This design was run with a modified .lib file in place of the original IHP SG13G2 PDK's. Gate delays, capacitances and power were changed (see the excerpt below), so these are not the results of the original IHP SG13G2. The PDK's .lef, .gds and wire RC files are unchanged.

`src/rtl/freq_counter_wb_pkg.sv`:
```
// ============================================================================
// freq_counter_pkg : register map, CTRL bits and FSM states of freq_counter_wb
// Revision 1.0
// ============================================================================
`default_nettype none
`timescale 1ns/1ps

package freq_counter_pkg;

  localparam logic [31:0] C_ADDR_CTRL   = 32'h0000_0008;
  localparam logic [31:0] C_ADDR_RESULT = 32'h0000_0009;
  localparam logic [31:0] C_ADDR_STATUS = 32'h0000_000A;
  localparam logic [31:0] C_ADDR_EDGES  = 32'h0000_000B;

  localparam int C_CTRL_CLR   = 0;
  localparam int C_CTRL_START = 7;

  typedef enum logic [1:0] {
    ST_IDLE    = 2'd0,
    ST_ARM     = 2'd1,
    ST_MEASURE = 2'd2,
    ST_DONE    = 2'd3
  } state_e;

endpackage

`default_nettype wire

```
`src/rtl/freq_counter_wb_if.sv`:
```
// ============================================================================
// freq_counter_wb_if : Wishbone-style slave bus bundle for freq_counter_wb
// Revision 1.0
// ============================================================================
`default_nettype none
`timescale 1ns/1ps

interface freq_counter_wb_if;
  logic [31:0] addr_i;
  logic [31:0] dat_i;
  logic [31:0] dat_o;
  logic        we_i;
  logic [3:0]  sel_i;
  logic        cyc_i;
  logic        stb_i;
  logic        lock_i;
  logic        err_o;
  logic        rty_o;
  logic        ack_o;
  logic        tagn_i;
  logic        tagn_o;

  modport slave (
    input  addr_i, dat_i, we_i, sel_i, cyc_i, stb_i, lock_i, tagn_i,
    output dat_o, err_o, rty_o, ack_o, tagn_o
  );

  modport master (
    output addr_i, dat_i, we_i, sel_i, cyc_i, stb_i, lock_i, tagn_i,
    input  dat_o, err_o, rty_o, ack_o, tagn_o
  );
endinterface

`default_nettype wire

```
`src/rtl/freq_counter_wb_sync_edge.sv`:
```
// ============================================================================
// freq_sync_edge : multi-flop synchronizer followed by a rising-edge detector
// Revision 1.0
// ============================================================================
`default_nettype none
`timescale 1ns/1ps

module freq_sync_edge
  import freq_counter_pkg::*;
#(
  parameter int SYNC_STAGES = 2
) (
  input  logic clk_i,
  input  logic rst_i,
  input  logic async_i,
  output logic rise_o
);

  logic [SYNC_STAGES-1:0] sync_q;
  logic                   synced_d_q;

  always_ff @(posedge clk_i or posedge rst_i) begin
    if (rst_i) begin
      sync_q     <= '0;
      synced_d_q <= 1'b0;
    end else begin
      sync_q[0] <= async_i;
      for (int i = 1; i < SYNC_STAGES; i++) begin
        sync_q[i] <= sync_q[i-1];
      end
      synced_d_q <= sync_q[SYNC_STAGES-1];
    end
  end

  assign rise_o = sync_q[SYNC_STAGES-1] & ~synced_d_q;

endmodule

`default_nettype wire

```
`src/rtl/freq_counter_wb.sv`:
```
// ============================================================================
// freq_counter_wb : reciprocal frequency counter (clk_i cycles per GATE_EDGES
//                   periods of signal_input) with a memory-mapped bus slave
// Revision 1.0
// ============================================================================
`default_nettype none
`timescale 1ns/1ps

module freq_counter_wb
  import freq_counter_pkg::*;
#(
  parameter int GATE_EDGES  = 8,
  parameter int SYNC_STAGES = 2
) (
  input  logic              clk_i,
  input  logic              rst_i,
  freq_counter_wb_if.slave  wb,
  input  logic              signal_input,
  input  logic              reference_clk_main,
  input  logic              reference_clk_interpolate
);

  localparam logic [7:0] C_GATE = 8'(GATE_EDGES);

  state_e      state_q;
  logic [31:0] ref_cnt_q;
  logic [31:0] ref_cnt_d;
  logic [7:0]  edge_cnt_q;
  logic [7:0]  edge_cnt_d;
  logic        done_q;
  logic        tagn_q;
  logic        w_rise;
  logic        w_busy;
  logic        w_mapped;
  logic        w_wr_ctrl;
  logic        w_clr;
  logic        w_start;
  logic [31:0] w_rdata;
  logic        unused_inputs;

  freq_sync_edge #(
    .SYNC_STAGES (SYNC_STAGES)
  ) u_sync_edge (
    .clk_i   (clk_i),
    .rst_i   (rst_i),
    .async_i (signal_input),
    .rise_o  (w_rise)
  );

  assign w_busy     = (state_q == ST_ARM) || (state_q == ST_MEASURE);
  assign w_mapped   = (wb.addr_i == C_ADDR_CTRL)   || (wb.addr_i == C_ADDR_RESULT) ||
                      (wb.addr_i == C_ADDR_STATUS) || (wb.addr_i == C_ADDR_EDGES);
  assign w_wr_ctrl  = wb.stb_i && wb.we_i && (wb.addr_i == C_ADDR_CTRL);
  assign w_clr      = w_wr_ctrl && wb.dat_i[C_CTRL_CLR];
  // CLR takes precedence when both bits are written together
  assign w_start    = w_wr_ctrl && wb.dat_i[C_CTRL_START] && !wb.dat_i[C_CTRL_CLR];
  assign ref_cnt_d  = (ref_cnt_q == 32'hFFFF_FFFF) ? ref_cnt_q : ref_cnt_q + 32'd1;
  assign edge_cnt_d = edge_cnt_q + 8'd1;

  always_comb begin
    w_rdata = '0;
    case (wb.addr_i)
      C_ADDR_RESULT: w_rdata = ref_cnt_q;
      C_ADDR_STATUS: w_rdata = {30'd0, w_busy, done_q};
      C_ADDR_EDGES:  w_rdata = {24'd0, edge_cnt_q};
      default:       w_rdata = '0;
    endcase
  end

  assign wb.ack_o  = wb.stb_i && w_mapped;
  assign wb.err_o  = wb.stb_i && !w_mapped;
  assign wb.rty_o  = 1'b0;
  assign wb.dat_o  = (wb.stb_i && !wb.we_i && w_mapped) ? w_rdata : 32'd0;
  assign wb.tagn_o = tagn_q;

  always_ff @(posedge clk_i or posedge rst_i) begin
    if (rst_i) begin
      state_q    <= ST_IDLE;
      ref_cnt_q  <= '0;
      edge_cnt_q <= '0;
      done_q     <= 1'b0;
      tagn_q     <= 1'b0;
    end else begin
      tagn_q <= wb.tagn_i;
      if (w_clr) begin
        state_q    <= ST_IDLE;
        ref_cnt_q  <= '0;
        edge_cnt_q <= '0;
        done_q     <= 1'b0;
      end else if (w_start && !w_busy) begin
        state_q    <= ST_ARM;
        ref_cnt_q  <= '0;
        edge_cnt_q <= '0;
        done_q     <= 1'b0;
      end else begin
        case (state_q)
          ST_ARM: begin
            if (w_rise) begin
              ref_cnt_q  <= '0;
              edge_cnt_q <= '0;
              state_q    <= ST_MEASURE;
            end
          end
          ST_MEASURE: begin
            ref_cnt_q <= ref_cnt_d;
            if (w_rise) begin
              edge_cnt_q <= edge_cnt_d;
              if (edge_cnt_d == C_GATE) begin
                done_q  <= 1'b1;
                state_q <= ST_DONE;
              end
            end
          end
          default: ;
        endcase
      end
    end
  end

  assign unused_inputs = ^{wb.sel_i, wb.cyc_i, wb.lock_i, wb.dat_i[31:8], wb.dat_i[6:1],
                           reference_clk_main, reference_clk_interpolate};

endmodule

`default_nettype wire

```
`src/flat_wrapper.sv`:
```
// flat-port wrapper written by rule: the top's interface ports become plain ports
module freq_counter_wb_flat import freq_counter_pkg::*;
#(
  parameter int GATE_EDGES  = 8,
  parameter int SYNC_STAGES = 2
)
  (clk_i, rst_i, signal_input, reference_clk_main, reference_clk_interpolate, wb_addr_i, wb_dat_i, wb_we_i, wb_sel_i, wb_cyc_i, wb_stb_i, wb_lock_i, wb_tagn_i, wb_dat_o, wb_err_o, wb_rty_o, wb_ack_o, wb_tagn_o);
  freq_counter_wb_if wb_i ();
  input  logic clk_i;
  input  logic rst_i;
  input  logic signal_input;
  input  logic reference_clk_main;
  input  logic reference_clk_interpolate;
  input wire logic [$bits(wb_i.addr_i)-1:0] wb_addr_i;
  input wire logic [$bits(wb_i.dat_i)-1:0] wb_dat_i;
  input wire logic [$bits(wb_i.we_i)-1:0] wb_we_i;
  input wire logic [$bits(wb_i.sel_i)-1:0] wb_sel_i;
  input wire logic [$bits(wb_i.cyc_i)-1:0] wb_cyc_i;
  input wire logic [$bits(wb_i.stb_i)-1:0] wb_stb_i;
  input wire logic [$bits(wb_i.lock_i)-1:0] wb_lock_i;
  input wire logic [$bits(wb_i.tagn_i)-1:0] wb_tagn_i;
  output wire logic [$bits(wb_i.dat_o)-1:0] wb_dat_o;
  output wire logic [$bits(wb_i.err_o)-1:0] wb_err_o;
  output wire logic [$bits(wb_i.rty_o)-1:0] wb_rty_o;
  output wire logic [$bits(wb_i.ack_o)-1:0] wb_ack_o;
  output wire logic [$bits(wb_i.tagn_o)-1:0] wb_tagn_o;
  assign wb_i.addr_i = wb_addr_i;
  assign wb_i.dat_i = wb_dat_i;
  assign wb_i.we_i = wb_we_i;
  assign wb_i.sel_i = wb_sel_i;
  assign wb_i.cyc_i = wb_cyc_i;
  assign wb_i.stb_i = wb_stb_i;
  assign wb_i.lock_i = wb_lock_i;
  assign wb_i.tagn_i = wb_tagn_i;
  assign wb_dat_o = wb_i.dat_o;
  assign wb_err_o = wb_i.err_o;
  assign wb_rty_o = wb_i.rty_o;
  assign wb_ack_o = wb_i.ack_o;
  assign wb_tagn_o = wb_i.tagn_o;
  freq_counter_wb #(.GATE_EDGES(GATE_EDGES), .SYNC_STAGES(SYNC_STAGES)) u_core (.clk_i(clk_i), .rst_i(rst_i), .wb(wb_i), .signal_input(signal_input), .reference_clk_main(reference_clk_main), .reference_clk_interpolate(reference_clk_interpolate));
endmodule
```
`config.mk`:
```
export PLATFORM = ihp-sg13g2
export DESIGN_NAME = freq_counter_wb_flat
export DESIGN_NICKNAME = d
export VERILOG_FILES = /design/src/rtl/freq_counter_wb_pkg.sv /design/src/rtl/freq_counter_wb_if.sv /design/src/rtl/freq_counter_wb_sync_edge.sv /design/src/rtl/freq_counter_wb.sv /design/src/flat_wrapper.sv
export SDC_FILE = /design/constraint.sdc
export NUM_CORES = 1
export LEC_CHECK = 0
export BUFFER_PORTS_ARGS = -buffer_cell sg13g2_buf_2
export CORE_ASPECT_RATIO = 0.7
export CORE_MARGIN = 20
export CORE_UTILIZATION = 30
export CTS_CLUSTER_DIAMETER = 80
export DETAILED_ROUTE_END_ITERATION = 7
export LIB_FILES = /design/modified/sg13g2_stdcell_typ_1p20V_25C.lib
export PLACE_DENSITY = 0.57
export SLEW_MARGIN = 20
export SYNTH_ARGS = -nofsm -noshare
export SYNTH_HDL_FRONTEND = slang
export SYNTH_SLANG_ARGS = --single-unit
```
`constraint.sdc`:
```
create_clock -name clk_i -period 1.6 [get_ports clk_i]
set_input_delay 0.24 -clock clk_i [delete_from_list [all_inputs] [get_ports clk_i]]
set_output_delay 0.24 -clock clk_i [all_outputs]
set_load 0.01 [all_outputs]
```
`ihp-sg13g2_excerpts/config.mk`:
```
# From ihp-sg13g2/config.mk (excerpt)
# A value set with ?= is a default, which the design's own settings replace.
export DONT_USE_CELLS += \
sg13g2_lgcp_1 \
sg13g2_sighold \
sg13g2_slgcp_1 \
sg13g2_dfrbp_2
export CORE_MARGIN ?= 17.5
export PLACE_DENSITY ?= 0.65
export MIN_ROUTING_LAYER    ?= Metal2
export MAX_ROUTING_LAYER    ?= Metal5
```
`ihp-sg13g2_excerpts/tech.lef`:
```
# From ihp-sg13g2/lef/sg13g2_tech.lef (excerpt)
LAYER Metal1
  TYPE ROUTING ;
  DIRECTION HORIZONTAL ;
  PITCH 0.42 ;
  WIDTH 0.16 ;
END Metal1
LAYER Metal2
  TYPE ROUTING ;
  DIRECTION VERTICAL ;
  PITCH 0.48 ;
  WIDTH 0.20 ;
END Metal2
LAYER Metal3
  TYPE ROUTING ;
  DIRECTION HORIZONTAL ;
  PITCH 0.42 ;
  WIDTH 0.20 ;
END Metal3
LAYER Metal4
  TYPE ROUTING ;
  DIRECTION VERTICAL ;
  PITCH 0.48 ;
  WIDTH 0.20 ;
END Metal4
LAYER Metal5
  TYPE ROUTING ;
  DIRECTION HORIZONTAL ;
  PITCH 0.42 ;
  WIDTH 0.20 ;
END Metal5
# From ihp-sg13g2/lef/sg13g2_stdcell.lef (excerpt)
SITE CoreSite
  CLASS CORE ;
  SIZE 0.48 BY 3.78 ;
END CoreSite
```
`ihp-sg13g2_excerpts/setRC.tcl`:
```
# From ihp-sg13g2/setRC.tcl (excerpt)
# kohm/um and pF/um, for estimates until the routed wires are extracted.
set_layer_rc -layer Metal2 -resistance 2.53519E-03 -capacitance 1.69121E-04
set_layer_rc -layer Metal3 -resistance 1.54329E-03 -capacitance 1.82832E-04
set_layer_rc -layer Metal4 -resistance 6.31424E-04 -capacitance 1.66454E-04
set_layer_rc -layer Metal5 -resistance 6.84051E-04 -capacitance 8.57431E-05
set_wire_rc -signal -resistance 2.07259E-03 -capacitance 1.73072E-04
set_wire_rc -clock -resistance 2.48603E-03 -capacitance 1.44812E-04
```
`ihp-sg13g2_excerpts/modified/cells.lib`:
```
/* Modified .lib (not the original IHP SG13G2 values) */
/* Excerpt of the modified library that the flow read. It holds, for a selection of cell families,
   the type with the most instances after synthesis of the first run. It also covers part of the
   worst setup path after synthesis of the first run. Delay tables are given for some arcs of that
   path, cut to the rows and columns near its slews and loads. The other tables are samples, cut to
   their first index points. Other cells, attributes and tables are omitted. */
/* /design/modified/sg13g2_stdcell_typ_1p20V_25C.lib (modified) */
library (sg13g2_stdcell_typ_1p20V_25C) {
  delay_model : table_lookup;
  capacitive_load_unit (1,pf);
  leakage_power_unit : "1pW";
  time_unit : "1ns";
  voltage_unit : "1V";
  input_threshold_pct_fall : 50;
  input_threshold_pct_rise : 50;
  nom_voltage : 1.2;
  output_threshold_pct_fall : 50;
  output_threshold_pct_rise : 50;
  slew_lower_threshold_pct_fall : 20;
  slew_lower_threshold_pct_rise : 20;
  slew_upper_threshold_pct_fall : 80;
  slew_upper_threshold_pct_rise : 80;
  power_lut_template (POWER_7x7ds1) {
    variable_1 : input_transition_time;
    variable_2 : total_output_net_capacitance;
  }
  lu_table_template (TIMING_DELAY_7x7ds1) {
    variable_1 : input_net_transition;
    variable_2 : total_output_net_capacitance;
  }
  power_lut_template (passive_POWER_7x1ds1) {
    variable_1 : input_transition_time;
  }
  cell (sg13g2_a21oi_1) {
    area : 9.072;
    cell_leakage_power : 90.4368;
    pin (Y) {
      direction : "output";
      function : "!((A1*A2)+B1)";
      timing () {
        related_pin : "A1";
        timing_sense : negative_unate;
        timing_type : combinational;
        cell_rise (TIMING_DELAY_7x7ds1) {
          index_1 ("0.0186, 0.0966");
          index_2 ("0.001, 0.0234, 0.039");
          values ( \
            "0.0379973, 0.144749, 0.217676", \
            "0.0588447, 0.171041, 0.244311" \
          );
        }
      }
      internal_power () {
        related_pin : "B1";
        rise_power (POWER_7x7ds1) {
          index_1 ("0.0186, 0.0966, 0.174");
          index_2 ("0.001, 0.0234, 0.039");
          values ( \
            "0.00324103, 0.00388768, 0.00382803", \
            "0.00315512, 0.00352801, 0.00359743", \
            "0.00337768, 0.00341738, 0.00350338" \
          );
        }
      }
    }
    pin (A1) {
      direction : "input";
      capacitance : 0.00358656;
    }
    pin (A2) {
      direction : "input";
      capacitance : 0.00362889;
    }
    pin (B1) {
      direction : "input";
      capacitance : 0.00342517;
    }
  }
  cell (sg13g2_and2_1) {
    area : 9.072;
    cell_leakage_power : 99.0792;
    pin (X) {
      direction : "output";
      function : "(A*B)";
      timing () {
        related_pin : "B";
        timing_sense : positive_unate;
        timing_type : combinational;
        cell_rise (TIMING_DELAY_7x7ds1) {
          index_1 ("0.0186, 0.0966");
          index_2 ("0.001, 0.0234, 0.039");
          values ( \
            "0.0878719, 0.173237, 0.227288", \
            "0.12621, 0.212553, 0.266674" \
          );
        }
      }
      internal_power () {
        related_pin : "B";
        rise_power (POWER_7x7ds1) {
          index_1 ("0.0186, 0.0966");
          index_2 ("0.001, 0.0234");
          values ( \
            "0.00818467, 0.00860622", \
            "0.00792645, 0.00830381" \
          );
        }
      }
    }
    pin (A) {
      direction : "input";
      capacitance : 0.00241543;
    }
    pin (B) {
      direction : "input";
      capacitance : 0.00240931;
    }
  }
  cell (sg13g2_and4_1) {
    area : 14.5152;
    pin (X) {
      direction : "output";
      function : "(A*B*C*D)";
      timing () {
        related_pin : "C";
        timing_sense : positive_unate;
        timing_type : combinational;
        cell_rise (TIMING_DELAY_7x7ds1) {
          index_1 ("0.0966, 0.174, 0.3294");
          index_2 ("0.001, 0.0234");
          values ( \
            "0.203341, 0.306886", \
            "0.230096, 0.335064", \
            "0.272218, 0.381103" \
          );
        }
      }
    }
    pin (A) {
      direction : "input";
      capacitance : 0.00225128;
    }
    pin (B) {
      direction : "input";
      capacitance : 0.002371;
    }
    pin (C) {
      direction : "input";
      capacitance : 0.00236663;
    }
    pin (D) {
      direction : "input";
      capacitance : 0.00237419;
    }
  }
  cell (sg13g2_buf_1) {
    area : 7.2576;
    cell_leakage_power : 88.2536;
    pin (X) {
      direction : "output";
      function : "A";
      timing () {
        related_pin : "A";
        timing_sense : positive_unate;
        timing_type : combinational;
        cell_rise (TIMING_DELAY_7x7ds1) {
          index_1 ("0.0186, 0.0966");
          index_2 ("0.001, 0.0234, 0.039");
          values ( \
            "0.0392637, 0.0910989, 0.125524", \
            "0.0655497, 0.11789, 0.152371" \
          );
        }
      }
    }
    pin (A) {
      direction : "input";
      capacitance : 0.00212759;
    }
  }
  cell (sg13g2_buf_2) {
    area : 9.072;
    pin (X) {
      direction : "output";
      function : "A";
      timing () {
        related_pin : "A";
        timing_sense : positive_unate;
        timing_type : combinational;
        cell_rise (TIMING_DELAY_7x7ds1) {
          index_1 ("0.0186, 0.0966");
          index_2 ("0.001, 0.0468");
          values ( \
            "0.044294, 0.0996996", \
            "0.0738716, 0.130131" \
          );
        }
      }
    }
    pin (A) {
      direction : "input";
      capacitance : 0.0024621;
    }
  }
  cell (sg13g2_dfrbpq_1) {
    area : 48.9888;
    cell_leakage_power : 633.04;
    pin (Q) {
      direction : "output";
      function : "IQ";
      timing () {
        related_pin : "CLK";
        timing_sense : non_unate;
        timing_type : rising_edge;
        cell_rise (TIMING_DELAY_7x7ds1) {
          index_1 ("0.0186, 0.0966, 0.174");
          index_2 ("0.001, 0.0234");
          values ( \
            "0.126613, 0.17946", \
            "0.157045, 0.210359", \
            "0.177837, 0.231053" \
          );
        }
      }
    }
    pin (CLK) {
      direction : "input";
      capacitance : 0.00235423;
      internal_power () {
        rise_power (passive_POWER_7x1ds1) {
          index_1 ("0.0186, 0.0966");
          values ( \
            "0.0122619, 0.0118332" \
          );
        }
      }
    }
    pin (D) {
      direction : "input";
      capacitance : 0.00120668;
    }
    pin (RESET_B) {
      direction : "input";
      capacitance : 0.00432366;
    }
    ff (IQ,IQN) {
      clear : "RESET_B'";
      clocked_on : "CLK";
      next_state : "D";
    }
  }
  cell (sg13g2_inv_1) {
    area : 5.4432;
    cell_leakage_power : 64.8933;
    pin (Y) {
      direction : "output";
      function : "!(A)";
      timing () {
        related_pin : "A";
        timing_sense : negative_unate;
        timing_type : combinational;
        cell_rise (TIMING_DELAY_7x7ds1) {
          index_1 ("0.0186, 0.0966, 0.174");
          index_2 ("0.001, 0.0234");
          values ( \
            "0.0197421, 0.081501", \
            "0.0382401, 0.122284", \
            "0.0474809, 0.154589" \
          );
        }
      }
    }
    pin (A) {
      direction : "input";
      capacitance : 0.00255203;
    }
  }
  cell (sg13g2_mux2_1) {
    area : 18.144;
    cell_leakage_power : 226.632;
    pin (X) {
      direction : "output";
      function : "(!S*A0)+(S*A1)";
      timing () {
        related_pin : "A0";
        timing_sense : positive_unate;
        timing_type : combinational;
        cell_rise (TIMING_DELAY_7x7ds1) {
          index_1 ("0.0186, 0.0966, 0.174");
          index_2 ("0.001, 0.0234, 0.039");
          values ( \
            "0.0909821, 0.172309, 0.223429", \
            "0.13188, 0.213591, 0.264821", \
            "0.159711, 0.24245, 0.293845" \
          );
        }
      }
    }
    pin (A0) {
      direction : "input";
      capacitance : 0.00225225;
    }
    pin (A1) {
      direction : "input";
      capacitance : 0.00233653;
    }
    pin (S) {
      direction : "input";
      capacitance : 0.00409075;
    }
  }
  cell (sg13g2_nand3_1) {
    area : 9.072;
    cell_leakage_power : 113.34;
    pin (Y) {
      direction : "output";
      function : "!(A*B*C)";
    }
    pin (A) {
      direction : "input";
      capacitance : 0.00279338;
    }
    pin (B) {
      direction : "input";
      capacitance : 0.00291921;
    }
    pin (C) {
      direction : "input";
      capacitance : 0.00288979;
    }
  }
  cell (sg13g2_nand4_1) {
    area : 10.8864;
    pin (Y) {
      direction : "output";
      function : "!(A*B*C*D)";
      timing () {
        related_pin : "D";
        timing_sense : negative_unate;
        timing_type : combinational;
        cell_fall (TIMING_DELAY_7x7ds1) {
          index_1 ("0.0186, 0.0966, 0.174");
          index_2 ("0.001, 0.0234, 0.039");
          values ( \
            "0.0771494, 0.242628, 0.356598", \
            "0.101178, 0.269686, 0.383992", \
            "0.117645, 0.291495, 0.406302" \
          );
        }
      }
    }
    pin (A) {
      direction : "input";
      capacitance : 0.0027849;
    }
    pin (B) {
      direction : "input";
      capacitance : 0.00292003;
    }
    pin (C) {
      direction : "input";
      capacitance : 0.0029382;
    }
    pin (D) {
      direction : "input";
      capacitance : 0.00290936;
    }
  }
  cell (sg13g2_nor2_1) {
    area : 7.2576;
    cell_leakage_power : 57.2172;
    pin (Y) {
      direction : "output";
      function : "!(A+B)";
    }
    pin (A) {
      direction : "input";
      capacitance : 0.00364882;
    }
    pin (B) {
      direction : "input";
      capacitance : 0.00350287;
    }
  }
  cell (sg13g2_nor3_1) {
    area : 9.072;
    pin (Y) {
      direction : "output";
      function : "!(A+B+C)";
      timing () {
        related_pin : "C";
        timing_sense : negative_unate;
        timing_type : combinational;
        cell_rise (TIMING_DELAY_7x7ds1) {
          index_1 ("0.0966, 0.174, 0.3294");
          index_2 ("0.001, 0.0234");
          values ( \
            "0.0975122, 0.34809", \
            "0.117605, 0.385089", \
            "0.145705, 0.458062" \
          );
        }
      }
    }
    pin (A) {
      direction : "input";
      capacitance : 0.00361318;
    }
    pin (B) {
      direction : "input";
      capacitance : 0.00362671;
    }
    pin (C) {
      direction : "input";
      capacitance : 0.00347851;
    }
  }
  cell (sg13g2_nor4_1) {
    area : 10.8864;
    pin (Y) {
      direction : "output";
      function : "!(A+B+C+D)";
      timing () {
        related_pin : "A";
        timing_sense : negative_unate;
        timing_type : combinational;
        cell_rise (TIMING_DELAY_7x7ds1) {
          index_1 ("0.0186, 0.0966");
          index_2 ("0.001, 0.0234");
          values ( \
            "0.141361, 0.466774", \
            "0.172216, 0.498581" \
          );
        }
      }
    }
    pin (A) {
      direction : "input";
      capacitance : 0.0035841;
    }
    pin (B) {
      direction : "input";
      capacitance : 0.0036036;
    }
    pin (C) {
      direction : "input";
      capacitance : 0.0035668;
    }
    pin (D) {
      direction : "input";
      capacitance : 0.00339911;
    }
  }
  cell (sg13g2_o21ai_1) {
    area : 9.072;
    cell_leakage_power : 132.972;
    pin (Y) {
      direction : "output";
      function : "!((A1+A2)*B1)";
      timing () {
        related_pin : "A1";
        timing_sense : negative_unate;
        timing_type : combinational;
        cell_rise (TIMING_DELAY_7x7ds1) {
          index_1 ("0.0186, 0.0966");
          index_2 ("0.001, 0.0234, 0.039");
          values ( \
            "0.0568153, 0.190083, 0.281336", \
            "0.0810461, 0.217627, 0.309121" \
          );
        }
      }
    }
    pin (A1) {
      direction : "input";
      capacitance : 0.00323669;
    }
    pin (A2) {
      direction : "input";
      capacitance : 0.00320698;
    }
    pin (B1) {
      direction : "input";
      capacitance : 0.00308124;
    }
  }
  cell (sg13g2_or2_1) {
    area : 9.072;
    cell_leakage_power : 78.1286;
    pin (X) {
      direction : "output";
      function : "(A+B)";
      timing () {
        related_pin : "A";
        timing_sense : positive_unate;
        timing_type : combinational;
        cell_rise (TIMING_DELAY_7x7ds1) {
          index_1 ("0.0186, 0.0966");
          index_2 ("0.001, 0.0234");
          values ( \
            "0.043966, 0.095426", \
            "0.0729537, 0.124822" \
          );
        }
      }
    }
    pin (A) {
      direction : "input";
      capacitance : 0.00204906;
    }
    pin (B) {
      direction : "input";
      capacitance : 0.00190661;
    }
  }
  cell (sg13g2_tielo) {
    area : 7.2576;
    cell_leakage_power : 73.467;
    pin (L_LO) {
      direction : "output";
      function : "0";
    }
  }
}
```
Results with the modified .lib:
## Use of the excerpt's cells after synthesis of the first run

Instances and area:

| cell | number | total area (sq um) |
|---|---|---|
| dfrbpq_1 | 47 | 2302.5 |
| a21oi_1 | 41 | 372.0 |
| nor2_1 | 37 | 268.5 |
| and2_1 | 34 | 308.4 |
| o21ai_1 | 28 | 254.0 |
| nand3_1 | 25 | 226.8 |
| inv_1 | 20 | 108.9 |
| nand4_1 | 19 | 206.8 |
| nor3_1 | 18 | 163.3 |
| buf_1 | 15 | 108.9 |
| nor4_1 | 13 | 141.5 |
| buf_2 | 7 | 63.5 |
| and4_1 | 5 | 72.6 |
| or2_1 | 5 | 45.4 |
| mux2_1 | 3 | 54.4 |
| tielo | 1 | 7.3 |
| types not in the excerpt (14) | 83 | 930.7 |
| all cells | 401 | 5635.4 |

## Cell delays on the worst setup path before layout of the first run

OpenSTA, ideal clock, no wires.

| start of the path | value |
|---|---|
| kind | input port to output port |
| arrival at the input port | 0.2400 ns |

Arc by arc:

| cell | pins | transitions | input transition (ns) | load (pF) | cell delay (ns) |
|---|---|---|---|---|---|
| nor4_1 | A to Y | fall to rise | 0.0000 | 0.0030 | 0.1634 |
| nand4_1 | D to Y | rise to fall | 0.1382 | 0.0169 | 0.2319 |
| nor3_1 | C to Y | fall to rise | 0.2075 | 0.0143 | 0.2885 |
| and4_1 | C to X | rise to rise | 0.2846 | 0.0022 | 0.2656 |
| buf_1 | A to X | rise to rise | 0.0491 | 0.0148 | 0.0817 |
| buf_2 | A to X | rise to rise | 0.0556 | 0.0246 | 0.0871 |
| and2_1 | B to X | rise to rise | 0.0488 | 0.0100 | 0.1372 |

| end of the path | value |
|---|---|
| arrival time | 1.4955 ns |
| data required time | 1.3600 ns |
| path slack | -0.1355 ns |

Results with the modified .lib:
==> run metrics, run 1 <==
crit path max fanout 8; XOR/XNOR Fraction of Synth Area 0%; Core Area 17890 µm²; layout overhead on the synthesized area 24.21%; Max Cap Viol 0; Static Leak 0.8722 µW; fin nets 601; CP cell instances buf_16, nor4_2, nand4_1, nor3_2, and4_1, buf_8, buf_8, and2_1, buf_2; CTS buffer count 9; clock network power share 30.1%; Site Rows 29; vias in the first global route 3369; I/O pin total 114; GPL Wtd Cong 0.4992; hold_ws 0.1588 ns; ANT cells 0; main combinational cell family by area after synthesis simple AND/OR/NAND/NOR gates; DR WL/cell 26.00 µm; initial core utilization 31.50%; DRC 0; Die ar. 31520 µm²; Design Power 3020 µW; Vias/cell 6.163; DRT Pass-1 Iters 4; clk slew on worst S/H paths 0.02 ns; Setup CP Type input port to output port; fin util 39.13%; dpl cells 508; pins over their fanout limit 0; internal cell power 2556 µW; grt ovf 0; PnR worst setup slack -0.02492 ns; length of routed wiring on Metal2 6825 µm; sequential power share 62.0%; Startpoint Class input port; Post-Syn Nets 479; later-pin clock latency in the skew report 0.13 ns; period utilisation layout 101.6%; share of cells above drive strength 1 21.07%; synth warn 1; synthesized area 5636 µm²; first-pass GRT wire length 20990 µm; pre-CTS setup slack -0.02299 ns; Fmax 0.6154 GHz; post-synthesis instance total 401; WL final 13570 µm; Worst EP arrival 1.38 ns; CP dominant cell by count buf_8; clock sinks 47; CTS Buffer Depth 2; post-synthesis sequential area ratio 40.86%; CP endpoint kind output port; WL Metal3 6482 µm; number of well taps 0; # port buffers 74; worst slew pin tran 0.2897 ns; routed wl Metal4 262 µm; RSZ-0062 raised after global routing true; max-slew violations 0; worst path required time 1.36 ns; Critical-path top delay cell and4_1; compound-gate portion of the synthesized area 17.48%; detailed placement HPWL 10880 µm; failing checks setup timing; Root Buffer buf_8; Synth Area per Inst 14.05 µm²; H-Tree Level Count 3; Die X 203.8 µm; multiplexer share of the synthesized area 0.9659%; P_sw 463.0 µW; HP Class flip-flop to flip-flop; Final Setup Violations 20; DRT iter0 DRCs 174; simple-gate portion of the synthesized area 35.32%; peak supply drop 7704 µV; Synth cell types 30; slowest cell delay on critical path 0.25 ns; initial antenna violation count 0; Yosys reg bits 47; post-route insts no fill 522; Via Count 3217; Die Y 154.7 µm; status complete, but fails checks; Worst Skew 0.003110 ns; Sw Share 15.33%; Post-DRT Antenna Nets 0; fin crit period 1.625 ns; combinational group share of total power 7.9%; Tot GR Track Use 5.760%; CTS tree done; Slew HR 88.45%; Hold Vio Cnt, Final 0; largest net degree at the start of global routing 9; P per Cell Area 431.4 nW/µm²
==> registers in the layout (all words and copies together), names as in the netlist <==
name                           flops
u_core.done_q                      1
u_core.wb.tagn_o                   1
u_core.ref_cnt_q                  32
u_core.u_sync_edge.sync_q          2
u_core.state_q                     2
u_core.u_sync_edge.synced_d_q      1
u_core.edge_cnt_q                  8
==> synthesized netlist by cell type <==
cell type	count	share of area [%]
dfrbpq_1	47	41
a21oi_1	41	6.6
nor2_1	37	4.8
and2_1	34	5.5
o21ai_1	28	4.5
nand3_1	25	4.0
a21o_1	20	4.5
inv_1	20	1.9
nand2_1	19	2.4
nand4_1	19	3.7
nor3_1	18	2.9
buf_1	15	1.9
nor4_1	13	2.5
nand2b_1	10	1.6
buf_2	7	1.1
nand3b_1	6	1.4
nor2b_1	6	0.97
and4_1	5	1.3
or2_1	5	0.80
a221oi_1	4	1.0
or4_1	4	1.0
a22oi_1	3	0.58
mux2_1	3	0.97
nor4_2	3	1.2
or3_1	3	0.68
and3_1	2	0.45
a21oi_2	1	0.26
buf_4	1	0.26
nor2_2	1	0.19
tielo	1	0.13
==> critical path, delay by kind of cell <==
kind,cells,cell delay (ns)
buffers and inverters,4,0.26
AND/OR/NAND/NOR,5,0.88
==> cell type report <==
cell class              instances  area (µm²)
flip-flops and latches         47        2302
multi-input cells             310        3081
repair buffers                134        1279
clock buffers                  10       221.4
tie cells                       1       7.258
fillers                      1175       10890
inverters                      20       108.9
==> per-layer routing <==
metal	vias to the layer above	part of all wire [%]	track usage, %
Metal5	-	0	0
Metal4	0	1.9	0
Metal3	49	48	10.51
Metal2	1457	50	12.75
Metal1	1711	-	-
==> power groups by stage <==
stage | clock (µW) | sequential, µW | combinational, µW
after floorplan | 0 | 1860 | 140
after global placement | 0 | 1880 | 227
after detailed placement | 0 | 1880 | 231
after CTS | 919 | 1870 | 232
after global routing | 953 | 1880 | 268
final | 908 | 1870 | 240
==> cells in the final DEF (no fill, tap or decap), types with 5 or more instances in the layout <==
cell       n
buf_4      5
buf_8     12
nor2_1    37
and2_1    34
nor4_1     9
nor2b_1    6
o21ai_1   28
nand3_1   25
a21oi_1   41
nand2_1   19
nand3b_1   6
or2_1      5
nand2b_1  10
dfrbpq_1  47
a21o_1    20
nand4_1   19
buf_1     44
nor4_2     7
inv_1     20
nor3_1    17
and4_1     5
buf_2     81
==> kinds of logic after synthesis <==
family | after synthesis
compound gates | 97
simple gates | 210
mux | 3
buf+inv | 43
flops | 47
other cells | 1
==> final timing paths <==
| check | to | cells past startpoint | start | slack (ns) |
|---|---|---|---|---|
| min reg2reg | u_core.u_sync_edge.sync_q[1] | 0 | u_core.u_sync_edge.sync_q[0] | 0.16 |
| max in group asynchronous | u_core.ref_cnt_q[29] | 4 | rst_i | 0.90 |
| min | u_core.u_sync_edge.sync_q[1] | 0 | u_core.u_sync_edge.sync_q[0] | 0.16 |
| max reg2reg | u_core.state_q[0] | 7 | u_core.edge_cnt_q[0] | 0.18 |
| min in group asynchronous | u_core.edge_cnt_q[6] | 2 | rst_i | 0.33 |
| max | wb_dat_o[22] | 9 | wb_addr_i[15] | -0.02 |
==> per-stage QoR <==
step                instance area, µm²  setup TNS, ns
finish                            7000        -0.3420
global route                      7000         -3.962
CTS                               6891              0
detailed placement                6662        -0.2673
global placement                  6662       -0.04140
floorplan                         5708       -0.09382
==> what timing repair did <==
item | in CTS | in global routing
setup endpoints to repair | 19 | 31
pin swaps | 2 | 6
setup buffers | 1 | 3
gates resized for setup | 0 | 7
hold buffers | 0 | 0
Power figures use the tool's default switching activity.
==> inputs of run 2 (changes only) <==
--- a/config.mk
+++ b/config.mk
@@ -9,10 +9,10 @@
 export CORE_ASPECT_RATIO = 0.7
 export CORE_MARGIN = 20
 export CORE_UTILIZATION = 30
-export CTS_CLUSTER_DIAMETER = 80
+export CTS_CLUSTER_DIAMETER = 200
 export DETAILED_ROUTE_END_ITERATION = 7
 export LIB_FILES = /design/modified/sg13g2_stdcell_typ_1p20V_25C.lib
-export PLACE_DENSITY = 0.57
+export PLACE_DENSITY = 0.52
 export SLEW_MARGIN = 20
 export SYNTH_ARGS = -nofsm -noshare
 export SYNTH_HDL_FRONTEND = slang
Results with the modified .lib:
==> run 2 against run 1 <==
  * The run still ends with setup timing unresolved
  * Register-to-register slack hardly changed
  * Non-clock buffer count is 1 higher
  * Clock skew is 0.00055 ns lower
  * Total power is 0.17% lower
  * Via count is 1.7% higher
  * Final cell count is 0.19% higher
  * First-iteration DRC count is 23% lower
  * Global-route usage is 0.099 points higher
  * Worst setup slack better by 0.020 ns
  * Combinational power hardly changed
  * Largest cell class unchanged
  * Largest power group unchanged
==> run metrics, run 2 (synthesized netlist as in run 1, its figures left out) <==
Critical-path top delay cell and4_1; clock sinks 47 (unchanged); Hold Vio Cnt, Final 0 (unchanged); WL final 14000 µm (+3.2%); leading cell type in the layout, fill and taps excluded buf_2; CTS Buffer Depth 2 (unchanged); DRT Pass-1 Iters 4 (unchanged); dpl cells 510 (+0.39%); P per Cell Area 424.2 nW/µm² (-1.7%); Slew HR 87.99% (-0.46 points); crit path max fanout 7 (-1); worst path required time 1.36 ns (about the same); worst hold endpoint u_core.u_sync_edge.sync_q[1]; fin crit period 1.605 ns (-0.01953 ns); max reg flops 32 (unchanged); Filler cells 1142 (-2.8%); CTS tree done; combinational group share of total power 8.0% (about the same); internal cell power 2558 µW (about the same); FF-to-FF path depth 10 (+3); Top reg by flops u_core.ref_cnt_q; Reg-to-Reg End u_core.ref_cnt_q[14]; failing checks setup timing; I/O pin total 114 (unchanged); R2R Path Start u_core.ref_cnt_q[22]; Hold Crit Depth 0 (unchanged); CTS buffer count 9 (unchanged); Startpoint Class input port; sequential power share 62.1% (about the same); first-pass GRT wire length 21340 µm (+1.7%); Static Leak 0.8726 µW (about the same); Root Buffer buf_8; Fmax 0.6229 GHz (+1.2%); PnR worst setup slack -0.005395 ns (+0.01953 ns); post-route insts no fill 523 (+0.19%); Final Setup Violations 1 (-95%); worst slew pin tran 0.3011 ns (+0.01141 ns); pins over their fanout limit 0 (unchanged); Sw Share 15.11% (-0.22 points); clock network power share 29.9% (-0.2 points); Design Power 3015 µW (-0.17%); DRC 0 (unchanged); share of cells above drive strength 1 22.56% (+1.5 points); Max Cap Viol 0 (unchanged); P_sw 455.6 µW (-1.6%); fin nets 602 (+0.17%); Worst R2R Setup Slack 0.18 ns (about the same); top flop regs u_core.ref_cnt_q (32), u_core.edge_cnt_q (8); later-pin clock latency in the skew report 0.13 ns (about the same); Post-DRT Antenna Nets 0 (unchanged); H-Tree Level Count 3 (unchanged); period utilisation layout 100.3% (-1.2 points); initial antenna violation count 0 (unchanged); Tot GR Track Use 5.858% (+0.099 points); detailed placement HPWL 11210 µm (+3.0%); number of well taps 0 (unchanged); Die ar. 31520 µm² (unchanged); Die Y 154.7 µm (unchanged); Via Count 3273 (+1.7%); layout overhead on the synthesized area 26.11%; Worst Skew 0.002557 ns (-0.0005531 ns); initial core utilization 31.50% (unchanged); clk slew on worst S/H paths 0.02 ns (about the same); Worst EP arrival 1.37 ns (about the same); RSZ-0062 raised after global routing true; ANT cells 0 (unchanged); Site Rows 29 (unchanged); GPL Wtd Cong 0.5082 (+1.8%); CP cell instances buf_2, nor4_2, nand4_1, nor3_2, and4_1, buf_8, buf_2, and2_1, buf_2; DR WL/cell 26.77 µm (+3.0%); grt ovf 0 (unchanged); Setup CP Type input port to output port; status complete, but fails checks; min-delay src u_core.u_sync_edge.sync_q[0]; Vias/cell 6.258 (+1.5%); CP endpoint kind output port; peak supply drop 11830 µV (+54%); Die X 203.8 µm (unchanged); Core Area 17890 µm² (unchanged); largest net degree at the start of global routing 9 (unchanged); CP dominant cell by count buf_2; most frequent cells in the layout 84 x buf_2, 47 x dfrbpq_1, 41 x a21oi_1; hold buffers post-CTS 0 (unchanged); max-slew violations 0 (unchanged); DRT iter0 DRCs 134 (-23%); slowest cell delay on critical path 0.26 ns (about the same); vias in the first global route 3387 (+0.53%); HP Class flip-flop to flip-flop; # port buffers 74 (unchanged)
run 2: cell count changes in the layout (fill, tap and decap cells not counted), sizes merged:
| cell | change |
|---|---|
| buf | +1 |
run 2: area by class of cell:
cell class	instances	area, µm²	area share (%)
clock buffer	10	221.4	3.115
sequential	47	2302	32.40
multi-input combinational	310	3081	43.35
inverter	20	108.9	1.532
tie	1	7.258	0.1021
timing repair buffer	135	1386	19.50
run 2: routing by layer:
metal   global-route usage, %  up-vias  wire [µm]
Metal3                  10.89       43       6993
Metal4                      0        0        215
Metal2                  12.71     1513       6792
Metal1                      -     1717          -
Metal5                      0        -          0
run 2: through the flow:
step / utilization (%) / instance area (µm²) / hold slack [ns] / TNS, ns / setup WS, ns
2_1_floorplan: - / 5708 / 0.1474 / -0.09382 / -0.01522
6_report: 39.73 / 7107 / 0.1554 / -0.005395 / -0.005395
3_3_place_gp: 37.62 / 6730 / 0.1535 / -1.157 / -0.06323
4_1_cts: 38.90 / 6960 / 0.1619 / 0 / 0.01208
5_1_grt: 39.73 / 7107 / 0.1637 / -2.315 / -0.1090
3_5_place_dp: 37.62 / 6730 / 0.1516 / -0.4336 / -0.03415
run 2: worst max path at each step:
| stage | start | endpoint | slack [ns] | cells after the start |
|---|---|---|---|---|
| floorplan | wb_addr_i[30] | u_core.ref_cnt_q[7] | -0.02 | 7 |
| global placement | wb_addr_i[26] | wb_dat_o[9] | -0.06 | 9 |
| detailed placement | wb_addr_i[29] | wb_dat_o[10] | -0.03 | 9 |
| CTS | wb_addr_i[26] | wb_dat_o[10] | 0.01 | 10 |
| global route | wb_addr_i[23] | wb_dat_o[29] | -0.11 | 10 |
| finish | wb_addr_i[30] | wb_dat_o[24] | -0.005 | 9 |
run 2: power by group through the flow:
stage / Combinational (µW) / Sequential (µW) / Clock, µW
after global placement: 228 / 1880 / 0
after floorplan: 140 / 1860 / 0
after global routing: 272 / 1880 / 957
after detailed placement: 229 / 1880 / 0
after CTS: 232 / 1870 / 915
final: 242 / 1870 / 900
run 2: worst max-delay path, delay by kind of cell:
kind                   cells  cell delay [ns]
buffers and inverters      4             0.27
and+or+nand+nor            5             0.87
run 2: repair_timing:
action,CTS,global route
pin swaps,2,6
resized for setup,0,12
endpoints found under the hold margin,0,0
endpoints found under the setup margin,19,30
setup buffers,1,2
==> inputs of run 3 (changes only) <==
--- a/config.mk
+++ b/config.mk
@@ -13,6 +13,8 @@
 export DETAILED_ROUTE_END_ITERATION = 7
 export LIB_FILES = /design/modified/sg13g2_stdcell_typ_1p20V_25C.lib
 export PLACE_DENSITY = 0.52
+export RECOVER_POWER = 50
+export REMOVE_ABC_BUFFERS = 1
 export SLEW_MARGIN = 20
 export SYNTH_ARGS = -nofsm -noshare
 export SYNTH_HDL_FRONTEND = slang
Results with the modified .lib:
==> run 3 against run 2 <==
  * Critical path type unchanged
  * Count of clock-buffer cells in the layout is the same
  * Highest routed layer unchanged
  * First-iteration DRC count grew 15%
  * Sequential cell count is the same
  * Largest cell class unchanged
  * The run now ends clean
  * Largest power group unchanged
==> run metrics, run 3 (synthesized netlist as in run 1, its figures left out) <==
min-delay src u_core.u_sync_edge.sync_q[0]; Die Y 154.7 µm (unchanged); CTS Buffer Depth 2 (unchanged); # port buffers 74 (unchanged); fin crit period 1.573 ns (-0.03258 ns); Vias/cell 6.024 (-3.7%); clock sinks 47 (unchanged); clk slew on worst S/H paths 0.02 ns (about the same); grt ovf 0 (unchanged); Filler cells 1144 (+0.18%); layout overhead on the synthesized area 28.20%; worst path required time 1.36 ns (about the same); CTS tree done; Tot GR Track Use 5.988% (+0.13 points); Die ar. 31520 µm² (unchanged); worst slew pin tran 0.2966 ns (-0.004515 ns); initial core utilization 31.50% (unchanged); period utilisation layout 98.30% (-2.0 points); detailed placement HPWL 10990 µm (-1.9%); Worst EP arrival 1.33 ns (-0.04 ns); Via Count 3205 (-2.1%); later-pin clock latency in the skew report 0.13 ns (about the same); leading cell type in the layout, fill and taps excluded buf_2; slowest cell delay on critical path 0.20 ns (-0.06 ns); share of cells above drive strength 1 21.80% (-0.76 points); Post-DRT Antenna Nets 0 (unchanged); HP Class flip-flop to flip-flop; Critical Path Start wb_addr_i[16]; Final Setup Violations 0 (-1); GPL Wtd Cong 0.4964 (-2.3%); DR WL/cell 26.36 µm (-1.5%); CP endpoint kind output port; length of routed wiring on Metal2 7256 µm (+6.8%); Slew HR 88.17% (+0.18 points); I/O pin total 114 (unchanged); status finished, final reports clean; R2R Path Start u_core.ref_cnt_q[5]; Fin Setup TNS 0 ns (+0.005395 ns); most frequent cells in the layout 77 x buf_2, 49 x buf_1, 47 x dfrbpq_1; routed wl Metal4 145 µm (-33%); max-slew violations 0 (unchanged); hold buffers post-CTS 0 (unchanged); Hold Vio Cnt, Final 0 (unchanged); initial antenna violation count 0 (unchanged); CTS buffer count 9 (unchanged); Startpoint Class input port; crit path max fanout 8 (+1); top flop regs u_core.ref_cnt_q (32), u_core.edge_cnt_q (8); DRT iter0 DRCs 154 (+15%); vias in the first global route 3334 (-1.6%); pins over their fanout limit 0 (unchanged); number of well taps 0 (unchanged); H-Tree Level Count 3 (unchanged); Critical-path top delay cell and4_1; Core Area 17890 µm² (unchanged); dpl cells 513 (+0.59%); largest net degree at the start of global routing 9 (unchanged); DRC 0 (unchanged); WL final 14030 µm (+0.18%); Site Rows 29 (unchanged); max reg flops 32 (unchanged); ANT cells 0 (unchanged); P per Cell Area 419.3 nW/µm² (-1.2%); Fmax 0.6358 GHz (+2.1%); RSZ-0062 raised after global routing true; fin nets 611 (+1.5%); Root Buffer buf_8; Top reg by flops u_core.ref_cnt_q; DRT Pass-1 Iters 4 (unchanged); Die X 203.8 µm (unchanged); hold_ws 0.1566 ns (+0.001192 ns); FF-to-FF path depth 7 (-3); peak supply drop 11650 µV (-1.6%); first-pass GRT wire length 21610 µm (+1.3%); Setup CP Type input port to output port; Worst Skew 0.002442 ns (-0.0001145 ns); post-route insts no fill 532 (+1.7%); Max Cap Viol 0 (unchanged); Static Leak 0.8639 µW (-1.0%); CP cell instances buf_8, nor4_2, nand4_1, buf_2, nor3_2, buf_2, and4_1, buf_8, buf_16, and2_1, buf_2; Hold Crit Depth 0 (unchanged); WL Metal3 6624 µm (-5.3%); CP dominant cell by count buf_2
[run 3: layer usage]
layer	global-route usage (%)	share of wire, %	vias to the layer above
Metal1	-	-	1734
Metal2	13.67	52	1418
Metal3	10.60	47	53
Metal4	0.01418	1.0	0
Metal5	0	0	-
[run 3: layout make-up]
class                      instances  area, µm²  share of cell area, %
timing repair buffer             144       1508                  20.87
sequential                        47       2302                  31.87
multi-input combinational        310       3077                  42.59
clock buffer                      10      221.4                  3.064
inverter                          20      108.9                  1.507
tie                                1      7.258                 0.1005
[run 3: report_power, final]
group          switching, µW  total [µW]  internal, µW
clock network            283         905           622
registers               62.5        1870          1810
logic                    114         254           140
total                    459        3030          2570
[run 3: timing repair]
item | 4_1_cts | 5_1_grt
setup buffers | 6 | 6
resized for setup | 12 | 12
setup endpoints to repair | 24 | 73
pin swaps | 5 | 9
[run 3: final timing paths]
path,slack (ns),end
worst max-delay path,0.03,wb_dat_o[12]
worst min-delay path,0.16,u_core.u_sync_edge.sync_q[1]
worst max register to register,0.21,u_core.ref_cnt_q[14]
worst min register to register,0.16,u_core.u_sync_edge.sync_q[1]
max in group asynchronous,0.85,u_core.ref_cnt_q[27]
min in group asynchronous,0.33,u_core.wb.tagn_o
[run 3: stage by stage]
| stage | util (%) | power (µW) | setup slack, ns | area [µm²] |
|---|---|---|---|---|
| floorplan | - | 1997 | -0.3599 | 5449 |
| global placement | 37.34 | 2109 | -0.1560 | 6681 |
| detailed placement | 37.34 | 2115 | -0.08081 | 6681 |
| CTS | 39.67 | 3042 | -0.05757 | 7096 |
| global route | 40.39 | 3127 | -0.1156 | 7225 |
| finish | 40.39 | 3029 | 0.02718 | 7225 |
[run 3: critical path, delay by kind of cell]
kind                   cells  cell delay, ns
and+or+nand+nor            5            0.65
buffers and inverters      6            0.44
